`src/rtl/router_pkg.sv`:
```
// Shared types and constants for the credit-based router: flit type, input-buffer
// FSM states and port indices.
package router_pkg;

    localparam int unsigned DEFAULT_FLIT_WIDTH = 16;

    typedef logic [DEFAULT_FLIT_WIDTH-1:0] regflit;

    typedef enum logic [2:0] {
        S_IDLE,
        S_HEADER,
        S_SEND_HDR,
        S_SIZE,
        S_PAYLOAD,
        S_END
    } buf_state_e;

    localparam int unsigned EAST  = 0;
    localparam int unsigned WEST  = 1;
    localparam int unsigned NORTH = 2;
    localparam int unsigned SOUTH = 3;
    localparam int unsigned LOCAL = 4;
    localparam int unsigned NPORT = 5;

endpackage

```
`src/rtl/router_if.sv`:
```
// Input-port bundle: upstream flit/credit handshake plus the switch-control and
// crossbar side. The slave modport is the buffer's view.
interface router_if
    import router_pkg::*;
#(
    parameter int unsigned FLIT_WIDTH = DEFAULT_FLIT_WIDTH
) ();

    logic                  rx;
    logic [FLIT_WIDTH-1:0] data_in;
    logic                  credit_o;
    logic                  h;
    logic                  ack_h;
    logic                  data_av;
    logic [FLIT_WIDTH-1:0] data;
    logic                  data_ack;
    logic                  sender;

    modport master (
        output rx, data_in, ack_h, data_ack,
        input  credit_o, h, data_av, data, sender
    );

    modport slave (
        input  rx, data_in, ack_h, data_ack,
        output credit_o, h, data_av, data, sender
    );

endinterface

```
`src/rtl/router_fifo.sv`:
```
// Circular flit FIFO with first-word fall-through read and a credit output.
// DEPTH must be a power of two and at least 4.
module router_fifo #(
    parameter int unsigned FLIT_WIDTH = 16,
    parameter int unsigned DEPTH      = 16
) (
    input  logic                  clock,
    input  logic                  reset,
    input  logic                  wr_i,
    input  logic [FLIT_WIDTH-1:0] wdata_i,
    input  logic                  rd_i,
    output logic [FLIT_WIDTH-1:0] rdata_o,
    output logic                  credit_o,
    output logic                  not_empty_o
);

    localparam int unsigned    PTR_W    = $clog2(DEPTH);
    localparam logic [PTR_W:0] FULL_CNT = DEPTH[PTR_W:0];
    localparam logic [PTR_W:0] CNT_ONE  = 1;
    localparam logic [PTR_W-1:0] PTR_ONE = 1;

    logic [FLIT_WIDTH-1:0] mem_q [DEPTH];
    logic [FLIT_WIDTH-1:0] mem_d [DEPTH];
    logic [PTR_W-1:0]      wr_ptr_q, wr_ptr_d;
    logic [PTR_W-1:0]      rd_ptr_q, rd_ptr_d;
    logic [PTR_W:0]        count_q, count_d;
    logic                  wr_en, rd_en;

    // Full/empty come from the count so pointer wrap never aliases the two.
    always_comb begin
        credit_o    = (count_q != FULL_CNT);
        not_empty_o = (count_q != '0);
        wr_en       = wr_i && credit_o;
        rd_en       = rd_i && not_empty_o;
        rdata_o     = mem_q[rd_ptr_q];
        mem_d       = mem_q;
        wr_ptr_d    = wr_ptr_q;
        rd_ptr_d    = rd_ptr_q;
        count_d     = count_q;
        if (wr_en) begin
            mem_d[wr_ptr_q] = wdata_i;
            wr_ptr_d        = wr_ptr_q + PTR_ONE;
        end
        if (rd_en) begin
            rd_ptr_d = rd_ptr_q + PTR_ONE;
        end
        case ({wr_en, rd_en})
            2'b10:   count_d = count_q + CNT_ONE;
            2'b01:   count_d = count_q - CNT_ONE;
            default: count_d = count_q;
        endcase
    end

    always_ff @(posedge clock or posedge reset) begin
        if (reset) begin
            mem_q    <= '{default: '0};
            wr_ptr_q <= '0;
            rd_ptr_q <= '0;
            count_q  <= '0;
        end else begin
            mem_q    <= mem_d;
            wr_ptr_q <= wr_ptr_d;
            rd_ptr_q <= rd_ptr_d;
            count_q  <= count_d;
        end
    end

endmodule

```
`src/rtl/router_input_buffer.sv`:
```
// Router input buffer: FIFO plus packet FSM that requests routing per header and
// streams header, size and payload. Optional ROUTER_BUF_OVERFLOW_FLAG_EN adds overflow_o.
module router_input_buffer
    import router_pkg::*;
#(
    parameter int unsigned FLIT_WIDTH = DEFAULT_FLIT_WIDTH,
    parameter int unsigned DEPTH      = 16
) (
    input  logic    clock,
    input  logic    reset,
    router_if.slave bus
`ifdef ROUTER_BUF_OVERFLOW_FLAG_EN
    ,
    output logic    overflow_o
`endif
);

    localparam logic [FLIT_WIDTH-1:0] CNT_ONE = 1;

    buf_state_e            state_q, state_d;
    logic [FLIT_WIDTH-1:0] cnt_q, cnt_d;
    logic [FLIT_WIDTH-1:0] fifo_rdata;
    logic                  fifo_credit, fifo_not_empty;
    logic                  rd_en, h, data_av, sender;

    router_fifo #(
        .FLIT_WIDTH (FLIT_WIDTH),
        .DEPTH      (DEPTH)
    ) u_fifo (
        .clock       (clock),
        .reset       (reset),
        .wr_i        (bus.rx),
        .wdata_i     (bus.data_in),
        .rd_i        (rd_en),
        .rdata_o     (fifo_rdata),
        .credit_o    (fifo_credit),
        .not_empty_o (fifo_not_empty)
    );

    always_ff @(posedge clock or posedge reset) begin
        if (reset) begin
            state_q <= S_IDLE;
            cnt_q   <= '0;
        end else begin
            state_q <= state_d;
            cnt_q   <= cnt_d;
        end
    end

    always_comb begin
        state_d = state_q;
        cnt_d   = cnt_q;
        unique case (state_q)
            S_IDLE:     if (fifo_not_empty) state_d = S_HEADER;
            S_HEADER:   if (bus.ack_h) state_d = S_SEND_HDR;
            S_SEND_HDR: if (rd_en) state_d = S_SIZE;
            S_SIZE: begin
                if (rd_en) begin
                    cnt_d   = fifo_rdata;
                    state_d = (fifo_rdata == '0) ? S_END : S_PAYLOAD;
                end
            end
            S_PAYLOAD: begin
                if (rd_en) begin
                    cnt_d = cnt_q - CNT_ONE;
                    if (cnt_q == CNT_ONE) state_d = S_END;
                end
            end
            S_END:      state_d = S_IDLE;
            default:    state_d = S_IDLE;
        endcase
    end

    // An empty FIFO mid-packet only drops data_av; the connection is kept.
    always_comb begin
        h       = 1'b0;
        data_av = 1'b0;
        sender  = 1'b0;
        unique case (state_q)
            S_HEADER: h = 1'b1;
            S_SEND_HDR, S_SIZE, S_PAYLOAD: begin
                data_av = fifo_not_empty;
                sender  = 1'b1;
            end
            default: ;
        endcase
    end

    assign rd_en        = data_av && bus.data_ack;
    assign bus.credit_o = fifo_credit;
    assign bus.h        = h;
    assign bus.data_av  = data_av;
    assign bus.data     = fifo_rdata;
    assign bus.sender   = sender;

`ifdef ROUTER_BUF_OVERFLOW_FLAG_EN
    logic overflow_q, overflow_d;

    assign overflow_d = overflow_q || (bus.rx && !fifo_credit);

    always_ff @(posedge clock or posedge reset) begin
        if (reset) begin
            overflow_q <= 1'b0;
        end else begin
            overflow_q <= overflow_d;
        end
    end

    assign overflow_o = overflow_q;
`endif

endmodule

```
`src/flat_wrapper.sv`:
```
// flat-port wrapper written by rule: the top's interface ports become plain ports
module router_input_buffer_flat import router_pkg::*;
#(
    parameter int unsigned FLIT_WIDTH = DEFAULT_FLIT_WIDTH,
    parameter int unsigned DEPTH      = 16
)
  (clock, reset, bus_rx, bus_data_in, bus_ack_h, bus_data_ack, bus_credit_o, bus_h, bus_data_av, bus_data, bus_sender);
  router_if #(.FLIT_WIDTH(FLIT_WIDTH)) bus_i ();
  input  logic clock;
  input  logic reset;
  input wire logic [$bits(bus_i.rx)-1:0] bus_rx;
  input wire logic [$bits(bus_i.data_in)-1:0] bus_data_in;
  input wire logic [$bits(bus_i.ack_h)-1:0] bus_ack_h;
  input wire logic [$bits(bus_i.data_ack)-1:0] bus_data_ack;
  output wire logic [$bits(bus_i.credit_o)-1:0] bus_credit_o;
  output wire logic [$bits(bus_i.h)-1:0] bus_h;
  output wire logic [$bits(bus_i.data_av)-1:0] bus_data_av;
  output wire logic [$bits(bus_i.data)-1:0] bus_data;
  output wire logic [$bits(bus_i.sender)-1:0] bus_sender;
  assign bus_i.rx = bus_rx;
  assign bus_i.data_in = bus_data_in;
  assign bus_i.ack_h = bus_ack_h;
  assign bus_i.data_ack = bus_data_ack;
  assign bus_credit_o = bus_i.credit_o;
  assign bus_h = bus_i.h;
  assign bus_data_av = bus_i.data_av;
  assign bus_data = bus_i.data;
  assign bus_sender = bus_i.sender;
  router_input_buffer #(.FLIT_WIDTH(FLIT_WIDTH), .DEPTH(DEPTH)) u_core (.clock(clock), .reset(reset), .bus(bus_i));
endmodule
```
`config.mk`:
```
export PLATFORM = ihp-sg13g2
export DESIGN_NAME = router_input_buffer_flat
export DESIGN_NICKNAME = d
export VERILOG_FILES = /design/src/rtl/router_pkg.sv /design/src/rtl/router_if.sv /design/src/rtl/router_fifo.sv /design/src/rtl/router_input_buffer.sv /design/src/flat_wrapper.sv
export SDC_FILE = /design/constraint.sdc
export NUM_CORES = 1
export LEC_CHECK = 0
export BUFFER_PORTS_ARGS = -buffer_cell sg13g2_buf_2
export CAP_MARGIN = 10
export CORE_MARGIN = 20
export CORE_UTILIZATION = 54
export DETAILED_ROUTE_END_ITERATION = 6
export GPL_TIMING_DRIVEN = 0
export PLACE_DENSITY = 0.74
export SLEW_MARGIN = 25
export SYNTH_ARGS = -nofsm -noshare
export SYNTH_HDL_FRONTEND = slang
export SYNTH_HIERARCHICAL = 1
export SYNTH_SLANG_ARGS = --single-unit
export TNS_END_PERCENT = 20
```
`constraint.sdc`:
```
create_clock -name clock -period 5.4 [get_ports clock]
set_input_delay 0.27 -clock clock [delete_from_list [all_inputs] [get_ports clock]]
set_output_delay 0.27 -clock clock [all_outputs]
set_load 0.02 [all_outputs]
```
==> summary.txt, run 1 <==
Setup path
  • CP endpoint kind: output port
  • Req. time, crit path: between 5 and 6 ns
  • Crit path top cell by count: buf_1
  • Worst path depth: 10
  • Crit path max fanout: 8
  • CP Launch Point: u_core/u_fifo/rd_ptr_q[1]$_DFFE_PP0P_
  • CP max stage cell: buf_1
  • Number of cells on the worst reg-to-reg path: 12
  • WP buf/inv: 7
  • Reg2reg start: u_core/u_fifo/rd_ptr_q[1]$_DFFE_PP0P_
  • Crit path DAT: 2.75 ns
  • Worst path cell trace: buf_2, buf_1, buf_1, buf_1, buf_1, buf_1, mux4_1, a22oi_1, o21ai_1, buf_2
  • CP max stage delay: 0.38 ns
  • Delay-heaviest family, CP: buffers and inverters
  • Setup crit start kind: register
  • Worst Path Class, Setup: reg -> out

STA
  • Final min period: between 3 and 4 ns
  • Setup violators final: 0
  • Fmax achieved: 0.331 GHz
  • Max-fanout violation count: 0
  • Crit share post-route: a little under three fifths
  • Worst Max-Slew Pin Slew: 0.556 ns
  • Slew Limit Fails: 0
  • Endpoints failing hold: 0
  • RSZ-0062 raised after global routing: false
  • Worst Skew: 0.00895 ns
  • Slew HR: 77.8%

Synthesis
  • Synth Warn #: 5
  • Cell variety after synth: 38
  • Synth Instances: 1,052
  • Register area share after synthesis: between 50 and 60%
  • Largest cells by area after synthesis: dfrbpq_1 (55%), mux2_1 (19%), mux4_1 (7.6%)
  • Most common cell in the synthesized netlist: dfrbpq_1
  • Ys flop type: dfrbpq_1
  • Most frequent cells after synthesis: dfrbpq_1 (288), mux2_1 (267), o21ai_1 (58)
  • Top cell type's share of synthesized area: between 50% and 60%
  • Flops & latches, synth: 288
  • Top cell type by total area after synthesis: dfrbpq_1
  • Syn avg cell area: ~24 µm²
  • Syn Std Cell Area: 25,700 µm²
  • Mapped Nets: 1,073

Routing
  • Final ANT Viol Nets: 0
  • Metal2 wire length: around 25,000 µm
  • Vias per cell: 7.37
  • Routed WL per cell: 42.9 µm
  • Residual DRC: 0
  • Initial DRC count: 565
  • Metal3 wire length: 25,700 µm
  • Final WL: between 50,000 and 60,000 µm
  • Detailed-route via count: 9,118
  • First drt pass iteration count: 5
  • Metal4 wire length: 1970 µm

Clock tree
  • CTS sink count: roughly 290
  • Cts hold-fix bufs: 0
  • TritonCTS clock tree: done
  • Buffer levels on the longest clock path: 3
  • H-tree depth: 3
  • Postcts setup bufs: 0
  • Clock-pin slew on the worst setup and hold paths: 0.03 ns
  • Post-cts sizing count: 0
  • Cts bufs inserted: 45
  • CTS root buf: buf_8
  • Clock latency on the worst-skew pair: 0.31 ns

Cells and area
  • Nets@finish: 1,256
  • # diodes: 0
  • Layout area overhead: 11.9%
  • Final std cells w/o fill: 1,237
  • Share of layout cells above drive strength 1: 12.9%
  • Post-layout util: ~61%
  • Fillers: 2,123

Die
  • Die height: around 260 µm
  • # IOs: 41
  • Placeable Area: 47,000 µm²
  • Starting Density: a little over half
  • DIE WIDTH: 258 µm
  • Die ar.: 66,700 µm²
  • Rows: 57
  • Tap Cells: 0

Min path
  • Hold Crit Start: bus_ack_h
  • Worst min path class: in -> reg
  • Hold path depth: 3

Global routing
  • GR Metal3 Demand/Resource: 18.0%
  • First-pass GRT wire length: 77,800 µm
  • Initial antenna violation count: 0
  • GR Util Metal2: roughly a quarter
  • Gr usage total: 10.5%
  • Most Crowded Layer GR: Metal2
  • Metal4 Use GR: 0.229%
  • Vias in the first global route: 9,815
  • Grt ovf: 0
  • Largest net degree at the start of global routing: 9

Place
  • Post-placement cell count: 1,188
  • GP Congestion: 0.472
  • Hpwl dp: 40,800 µm
  • Port Buffers: 24

Run
  • Maxcap violations: 0

Power and ir drop
  • VDD IR-drop max: between 3000 and 4000 µV
  • Tot Pwr: 9400 µW
  • Leak pwr: 1.38 µW
  • Power Dens Cells: 327 nW/µm²

Outcome
  • Outcome: finished clean
## flip-flops by register name (all words and copies together), names as in the netlist
register	flops
u_core/state_q	3
u_core/u_fifo/count_q	5
u_core/u_fifo/rd_ptr_q	4
u_core/cnt_q	16
u_core/u_fifo/mem_q	256
u_core/u_fifo/wr_ptr_q	4
## where the power goes
group	internal (µW)	total [µW]	switching, µW
clock network	1190	1820	624
registers	4270	4640	369
logic	1560	2950	1390
## worst register-to-register path, stage delays in order (launching register included)
cell and delay, ns:
dfrbpq_1 0.17, buf_2 0.12, buf_1 0.29, buf_1 0.23, buf_1 0.31, buf_1 0.22, buf_1 0.38, mux4_1 0.26
mux4_1 0.27, nor4_1 0.31, nand4_1 0.18, o21ai_1 0.07, nand2b_1 0.09
## area by class of cell
| cell class | instances | area (µm²) | area share (%) |
|---|---|---|---|
| buffer | 109 | 1530 | 5.31 |
| clock buffer | 49 | 2030 | 7.04 |
| inverter | 19 | 103 | 0.359 |
| multi-input combinational | 636 | 10000 | 34.7 |
| sequential | 288 | 14100 | 49.0 |
| timing repair buffer | 136 | 1030 | 3.58 |
## logic make-up (layout without fill, tap and decap cells)
group,Yosys count,count (layout),share of synthesized area [%]
xor+xnor,9,9,0.508
buf+inv,128,313,6.34
flops,288,288,54.8
simple gates,181,181,6.44
compound gates,112,112,4.27
mux,334,334,27.6
## layout by cell type, fill, tap and decap left out, types with 22 or more instances in the layout
cell type	count
buf_16	44
buf_8	41
buf_2	35
mux2_1	267
mux4_1	51
nor2_1	36
o21ai_1	58
dfrbpq_1	288
a21oi_1	22
a22oi_1	22
nand2_1	26
buf_1	168
nand2b_1	26
## routing by layer
layer   vias to the layer above  share of wire [%]
Metal5                        -                  0
Metal4                        0                3.7
Metal3                      236                 48
Metal2                     4419                 48
Metal1                     4463                  -
## stage by stage
step	worst slack (ns)	cell area [µm²]	hold slack [ns]	setup TNS, ns
global route	2.16	28800	0.110	0
floorplan	0.380	25700	0.279	0
finish	2.38	28800	0.160	0
CTS	2.37	28800	0.136	0
detailed placement	2.46	26800	0.304	0
global placement	-1.32	26000	0.298	-337.12
## path summary, 6_finish.rpt
check                                                        to  slack, ns
setup / recovery                                   bus_data[14]       2.38
hold / removal                    u_core/state_q[1]$_DFFE_PP0P_       0.16
setup reg to reg                  u_core/state_q[0]$_DFFE_PP0P_       2.39
hold reg to reg            u_core/u_fifo/mem_q[223]$_DFFE_PP0P_       0.31
max in group asynchronous   u_core/u_fifo/mem_q[19]$_DFFE_PP0P_       4.00
min in group asynchronous           u_core/cnt_q[9]$_DFFE_PP0P_       0.34
Note: power is estimated with default switching activity, not from simulation.
==> run 2: changes to the inputs <==
==> constraint.sdc (replaced) <==
create_clock -name clock -period 3.15 [get_ports clock]
set_input_delay 0.1575 -clock clock [delete_from_list [all_inputs] [get_ports clock]]
set_output_delay 0.1575 -clock clock [all_outputs]
set_load 0.02 [all_outputs]
==> run 2 against run 1 <==
Net effect:
- final area hardly changed
- sequential power up 71%
- count of clock-buffer cells in the layout unchanged
- first-iteration DRC count is 6.5% higher
- setup slack worse by 2.3 ns
- hold slack got worse by 0.12 ns
- register-to-register slack got worse by 2.3 ns
- via count up 1.5%
- clock power up 71%
- clock skew increased by 0.0013 ns
- critical path depth up 3
- critical path type is now reg -> reg
==> summary.txt, run 2 (synthesis results as in run 1) <==
Outcome
  • Outcome: finished clean

Routing
  • Residual DRC: 0
  • Final ANT Viol Nets: 0
  • Initial DRC count: 602
  • Metal3 wire length: around 26,000 µm
  • Vias per cell: ~7.5
  • Metal2 wire length: 26,200 µm
  • Detailed-route via count: 9,253
  • Routed WL per cell: about 44 µm
  • First drt pass iteration count: 4
  • Metal4 wire length: 1760 µm
  • Final WL: 53,900 µm

Cells and area
  • Final std cells w/o fill: roughly 1,200
  • Most frequent cells in the layout: dfrbpq_1 (288), mux2_1 (267), buf_1 (167)
  • Largest register FFs: around 260
  • Nets@finish: 1,256
  • Share of layout cells above drive strength 1: 13.0%
  • Fillers: 2,113
  • Most common cell after layout, fill and taps aside: dfrbpq_1
  • Largest Register: u_core/u_fifo/mem_q
  • Post-layout util: between 60% and 70%
  • Layout area overhead: 11.9%
  • Largest registers: u_core/u_fifo/mem_q x256, u_core/cnt_q x16, u_core/u_fifo/count_q x5
  • # diodes: 0

Setup path
  • Worst path cell trace: buf_2, buf_1, buf_1, buf_1, buf_1, buf_1, mux4_1, mux4_1, nor4_1, and2_1, nand4_1, o21ai_1, nand2b_1
  • Worst Path Class, Setup: reg -> reg
  • Reg2reg start: u_core/u_fifo/rd_ptr_q[1]$_DFFE_PP0P_
  • Setup crit start kind: register
  • CP endpoint kind: register
  • Crit path max fanout: 8
  • Req. time, crit path: between 3 and 4 ns
  • R2r setup slk: 0.12 ns
  • Number of cells on the worst reg-to-reg path: 13
  • CP Launch Point: u_core/u_fifo/rd_ptr_q[1]$_DFFE_PP0P_
  • Crit path DAT: 3.22 ns
  • Crit path top cell by count: buf_1
  • Delay-heaviest family, CP: buffers and inverters
  • WP buf/inv: 6
  • CP max stage cell: buf_1
  • FF-to-FF End: u_core/state_q[0]$_DFFE_PP0P_
  • Setup crit end: u_core/state_q[0]$_DFFE_PP0P_
  • Worst path depth: 13
  • CP max stage delay: approximately 0.42 ns

Global routing
  • Largest net degree at the start of global routing: 9
  • Vias in the first global route: 9,810
  • Initial antenna violation count: 0
  • Gr usage total: 10.6%
  • First-pass GRT wire length: 78,700 µm
  • GR Util Metal2: around a quarter
  • GR Metal3 Demand/Resource: 18.2%
  • Grt ovf: 0
  • Most Crowded Layer GR: Metal2
  • Metal4 Use GR: 0.0721%

Power and ir drop
  • Power Dens Cells: around 560 nW/µm²
  • Leak pwr: ~1.4 µW
  • VDD IR-drop max: 7300 µV

Place
  • GP Congestion: about 0.47
  • Post-placement cell count: 1,188
  • Hpwl dp: 41,100 µm
  • Port Buffers: 24

Die
  • Tap Cells: 0
  • Starting Density: a little over half
  • Placeable Area: 47,000 µm²
  • DIE WIDTH: 258 µm
  • Die ar.: 66,700 µm²
  • Rows: 57
  • # IOs: 41
  • Die height: 258 µm

Clock tree
  • Buffer levels on the longest clock path: 3
  • Clock-pin slew on the worst setup and hold paths: 0.03 ns
  • Clock latency on the worst-skew pair: 0.31 ns
  • H-tree depth: 3
  • CTS root buf: buf_8
  • Cts hold-fix bufs: 0
  • Cts bufs inserted: 45
  • CTS sink count: 288
  • TritonCTS clock tree: done

STA
  • Slew HR: between 70% and 80%
  • Tightest hold margin: 0.0384 ns
  • Worst Skew: 0.0102 ns
  • Endpoints failing hold: 0
  • Setup violators final: 0
  • Slew Limit Fails: 0
  • Fmax achieved: 0.330 GHz
  • Max-fanout violation count: 0
  • Worst Max-Slew Pin Slew: roughly 0.6 ns
  • RSZ-0062 raised after global routing: false
  • Final TNS setup: 0 ns
  • Final min period: 3.03 ns
  • Crit share post-route: 96.1%

Run
  • Maxcap violations: 0

Min path
  • Hold Crit Start: bus_ack_h
  • Worst min path class: in -> reg
[run 2: cell count changes in the layout (fill, tap and decap cells not counted)]
cell | before | now
buf_1 | 168 | 167
buf_2 | 35 | 36
inv_1 | 19 | 18
inv_2 | 0 | 1
[run 2: layout make-up]
| class | instances | area, µm² | share of cell area (%) |
|---|---|---|---|
| sequential | 288 | 14100 | 49.0 |
| multi-input combinational | 636 | 10000 | 34.7 |
| inverter | 19 | 105 | 0.365 |
| buffer | 109 | 1530 | 5.31 |
| timing repair buffer | 136 | 1030 | 3.58 |
| clock buffer | 49 | 2030 | 7.04 |
[run 2: worst min-delay path by stage]
stage | end | slack [ns] | cells after the start
after global routing | u_core/state_q[1]$_DFFE_PP0P_ | 0.02 | 3
after floorplan | u_core/state_q[1]$_DFFE_PP0P_ | 0.27 | 2
after detailed placement | u_core/cnt_q[3]$_DFFE_PP0P_ | 0.30 | 2
after CTS | u_core/state_q[1]$_DFFE_PP0P_ | 0.02 | 3
after global placement | u_core/cnt_q[3]$_DFFE_PP0P_ | 0.30 | 2
final | u_core/state_q[1]$_DFFE_PP0P_ | 0.04 | 3
[run 2: worst register-to-register path, stage delays in order, from the launching register on]
cell      delay (ns)
dfrbpq_1        0.17
buf_2           0.14
buf_1           0.32
buf_1           0.23
buf_1           0.31
buf_1           0.25
buf_1           0.42
mux4_1          0.25
mux4_1          0.28
nor4_1          0.17
and2_1          0.12
nand4_1         0.11
o21ai_1         0.06
nand2b_1        0.09
[run 2: per-stage QoR]
stage / setup slack (ns) / instance area (µm²) / total power, µW
global placement: -0.491 / 26000 / 12700
finish: 0.122 / 28800 / 16200
global route: 0.0308 / 28800 / 16700
detailed placement: 0.219 / 26800 / 13000
CTS: 0.196 / 28800 / 16100
floorplan: 0.487 / 25700 / 11400
[run 2: report_power, final]
| group | switching, µW | internal [µW] | total [µW] |
|---|---|---|---|
| registers | 639 | 7310 | 7950 |
| clock network | 1080 | 2050 | 3120 |
| logic | 2420 | 2670 | 5090 |
[run 2: routing by layer]
metal	vias up	share of wire [%]
Metal3	256	48
Metal1	4462	-
Metal5	-	0.019
Metal4	2	3.3
Metal2	4533	49
[run 2: repair_timing]
item | CTS | global route
endpoints found under the setup margin | 0 | 1
setup buffers | 0 | 0
gates resized for setup | 0 | 1
hold endpoints to repair | 0 | 0
==> run 3: changes to the inputs <==
--- a/config.mk
+++ b/config.mk
@@ -5,6 +5,7 @@
 export SDC_FILE = /design/constraint.sdc
 export NUM_CORES = 1
 export LEC_CHECK = 0
+export ABC_AREA = 1
 export BUFFER_PORTS_ARGS = -buffer_cell sg13g2_buf_2
 export CAP_MARGIN = 10
 export CORE_MARGIN = 20
==> run 3 against run 2 <==
Net effect:
- synthesized cell count grew 49%
- fmax is 1.3% higher
- setup slack better by 0.039 ns
- area after synthesis down 3.1%
- sequential power fell by 2%
- global-route usage is 2.8 points higher
- register-to-register slack improved by 0.21 ns
- hold slack gained 0.0017 ns
- power is 1.5% lower
- wire length grew 24%
- critical path depth shrank 1
- non-clock buffer count is 78 higher
==> summary.txt, run 3 <==
Outcome
  • Outcome: finished clean

Cells and area
  • # diodes: 0
  • Largest register FFs: about 260
  • Area of the multi-input gates: 9550 µm²
  • Share of layout cells above drive strength 1: under 10%
  • Fillers: 2,287
  • Most common cell after layout, fill and taps aside: nand2_1
  • Post-layout util: 62.9%
  • Final Cell Area: 28,500 µm²
  • Nets@finish: around 1,800
  • Largest registers: u_core/u_fifo/mem_q x256, u_core/cnt_q x16, u_core/u_fifo/count_q x5
  • Most frequent cells in the layout: nand2_1 (332), o21ai_1 (308), dfrbpq_1 (288)
  • Layout area overhead: 14.4%
  • Storage cell area: 14,100 µm²
  • Largest Register: u_core/u_fifo/mem_q

Clock tree
  • Postcts setup bufs: 0
  • Cts bufs inserted: 45
  • Buffer levels on the longest clock path: 3
  • Clock-pin slew on the worst setup and hold paths: roughly 0.030 ns
  • Clock latency on the worst-skew pair: 0.31 ns
  • H-tree depth: 3
  • Post-cts sizing count: 0
  • CTS sink count: 288
  • Cts hold-fix bufs: 0
  • CTS root buf: buf_8
  • TritonCTS clock tree: done

Setup path
  • Setup crit start kind: register
  • Req. time, crit path: 2.99 ns
  • Worst Path Class, Setup: reg -> out
  • FF-to-FF End: u_core/state_q[0]$_DFFE_PP0P_
  • Number of cells on the worst reg-to-reg path: 18
  • CP endpoint kind: output port
  • Crit path max fanout: 8
  • CP max stage cell: buf_1
  • Reg2reg start: u_core/u_fifo/rd_ptr_q[0]$_DFFE_PP0P_
  • WP buf/inv: 8
  • Worst path cell trace: buf_1, buf_2, buf_1, buf_2, buf_1, buf_2, buf_1, o21ai_1, o21ai_1, nand2_1, a21oi_1, buf_2
  • R2r setup slk: 0.33 ns
  • CP max stage delay: 0.29 ns
  • Delay-heaviest family, CP: buffers and inverters
  • Crit path DAT: 2.83 ns

Place
  • Hpwl dp: 52,600 µm
  • GP Congestion: 0.504
  • Placed cell area: around 27,000 µm²
  • Pre-CTS setup slack: about 0.40 ns
  • Port Buffers: 40

Synthesis
  • Mapped Nets: 1,584
  • Main combinational cell family by area after synthesis: simple AND/OR/NAND/NOR gates
  • Top cell type by total area after synthesis: dfrbpq_1
  • Synth Instances: 1,563
  • Cell variety after synth: 29
  • Most common cell in the synthesized netlist: nand2_1
  • Multiplexer share of the synthesized area: less than 1%
  • Area fraction in and, or, nand and nor cells after synthesis: 20.8%
  • Top cell type's share of synthesized area: 56.6%
  • Synth Warn #: 5
  • Most frequent cells after synthesis: nand2_1 (332), o21ai_1 (308), dfrbpq_1 (288)
  • Ys flop type: dfrbpq_1
  • Xor and xnor fraction of the mapped netlist area: less than 1%
  • Register area share after synthesis: 56.6%
  • Largest cells by area after synthesis: dfrbpq_1 (57%), o21ai_1 (11%), nand2_1 (9.7%)
  • Syn Std Cell Area: 24,900 µm²
  • Flops & latches, synth: 288
  • Syn avg cell area: 16.0 µm²
  • Compound-Gate Fraction of Synth Area: approximately 16%

Global routing
  • Grt ovf: 0
  • Vias in the first global route: 12,500
  • Gr usage total: 13.4%
  • Initial antenna violation count: 0
  • Largest net degree at the start of global routing: 9
  • First-pass GRT wire length: between 90,000 and 100,000 µm

Die
  • Rows: 56
  • Tap Cells: 0
  • Starting Density: a little over half
  • Die height: 255 µm
  • Die ar.: 65,000 µm²
  • # IOs: just over 40
  • DIE WIDTH: between 200 and 300 µm
  • Placeable Area: 45,400 µm²

Routing
  • Detailed-route via count: 13,000
  • Metal2 wire length: 30,300 µm
  • Metal4 wire length: 6790 µm
  • Initial DRC count: ~1,200
  • Final WL: 67,000 µm
  • Routed WL per cell: 36.9 µm
  • Vias per cell: 7.16
  • Residual DRC: 0
  • Metal3 wire length: 29,800 µm
  • First drt pass iteration count: 5
  • Final ANT Viol Nets: 0

Power and ir drop
  • Leak pwr: between 1 and 1.5 µW
  • VDD IR-drop max: between 10,000 and 15,000 µV
  • Power Dens Cells: ~560 nW/µm²

STA
  • Final min period: 2.99 ns
  • Final TNS setup: 0 ns
  • Crit share post-route: 94.9%
  • Worst Skew: roughly 0.0068 ns
  • Fmax achieved: 0.335 GHz
  • Endpoints failing hold: 0
  • RSZ-0062 raised after global routing: false
  • Slew HR: a little over 80%
  • Max-fanout violation count: 0
  • Setup violators final: 0
  • Worst setup margin: approximately 0.16 ns
  • Slew Limit Fails: 0
  • Worst Max-Slew Pin Slew: 0.444 ns

Min path
  • Worst min path class: in -> reg
  • Hold path depth: 3
  • Hold Crit Start: bus_data_in[0]
  • WHS Endpoint: u_core/u_fifo/mem_q[0]$_DFFE_PP0P_

Run
  • Maxcap violations: 0
[run 3: area by class of cell]
class | count | area share [%]
Sequential cell | 288 | 49.4
Multi-Input combinational cell | 1093 | 33.5
Clock buffer | 49 | 7.10
Timing Repair Buffer | 206 | 5.49
Buffer | 117 | 3.27
Inverter | 65 | 1.25
[run 3: metal layers]
layer / vias to the layer above / track usage [%] / share of wire, %
Metal1: 5994 / - / -
Metal2: 6226 / 31.8 / 45
Metal3: 773 / 21.4 / 44
Metal4: 21 / 1.65 / 10
Metal5: - / 0 / 0.26
[run 3: worst max path at each step]
stage,from,end,depth (start not counted)
global route,u_core/u_fifo/rd_ptr_q[0]$_DFFE_PP0P_,bus_data[5],12
CTS,u_core/u_fifo/rd_ptr_q[0]$_DFFE_PP0P_,bus_data[5],12
finish,u_core/u_fifo/rd_ptr_q[0]$_DFFE_PP0P_,bus_data[5],12
global placement,reset,u_core/u_fifo/mem_q[38]$_DFFE_PP0P_,2
floorplan,reset,u_core/u_fifo/count_q[0]$_DFFE_PP0P_,1
detailed placement,u_core/u_fifo/rd_ptr_q[0]$_DFFE_PP0P_,u_core/state_q[0]$_DFFE_PP0P_,17
[run 3: worst min-delay path: stages]
cell and delay [ns]:
buf_2 0.07, nand2_1 0.04, o21ai_1 0.04
[run 3: cell families after synthesis]
family | after synthesis
and+or+nand+nor | 645
AOI/OAI and AO/OA | 431
DFF | 288
buffers and inverters | 182
xor gates and xnor gates | 12
muxes | 5
[run 3: power by group]
group	switching [µW]	internal [µW]
Clock	1090	2050
Combinational	3330	1640
Sequential	562	7250
[run 3: stage by stage]
step	total power, µW	hold slack (ns)	instances
2_1_floorplan	10600	0.257	1563
3_3_place_gp	12300	0.275	1603
3_5_place_dp	12600	0.279	1769
4_1_cts	15800	0.0267	1818
5_1_grt	16500	0.0359	1818
6_report	15900	0.0402	1818
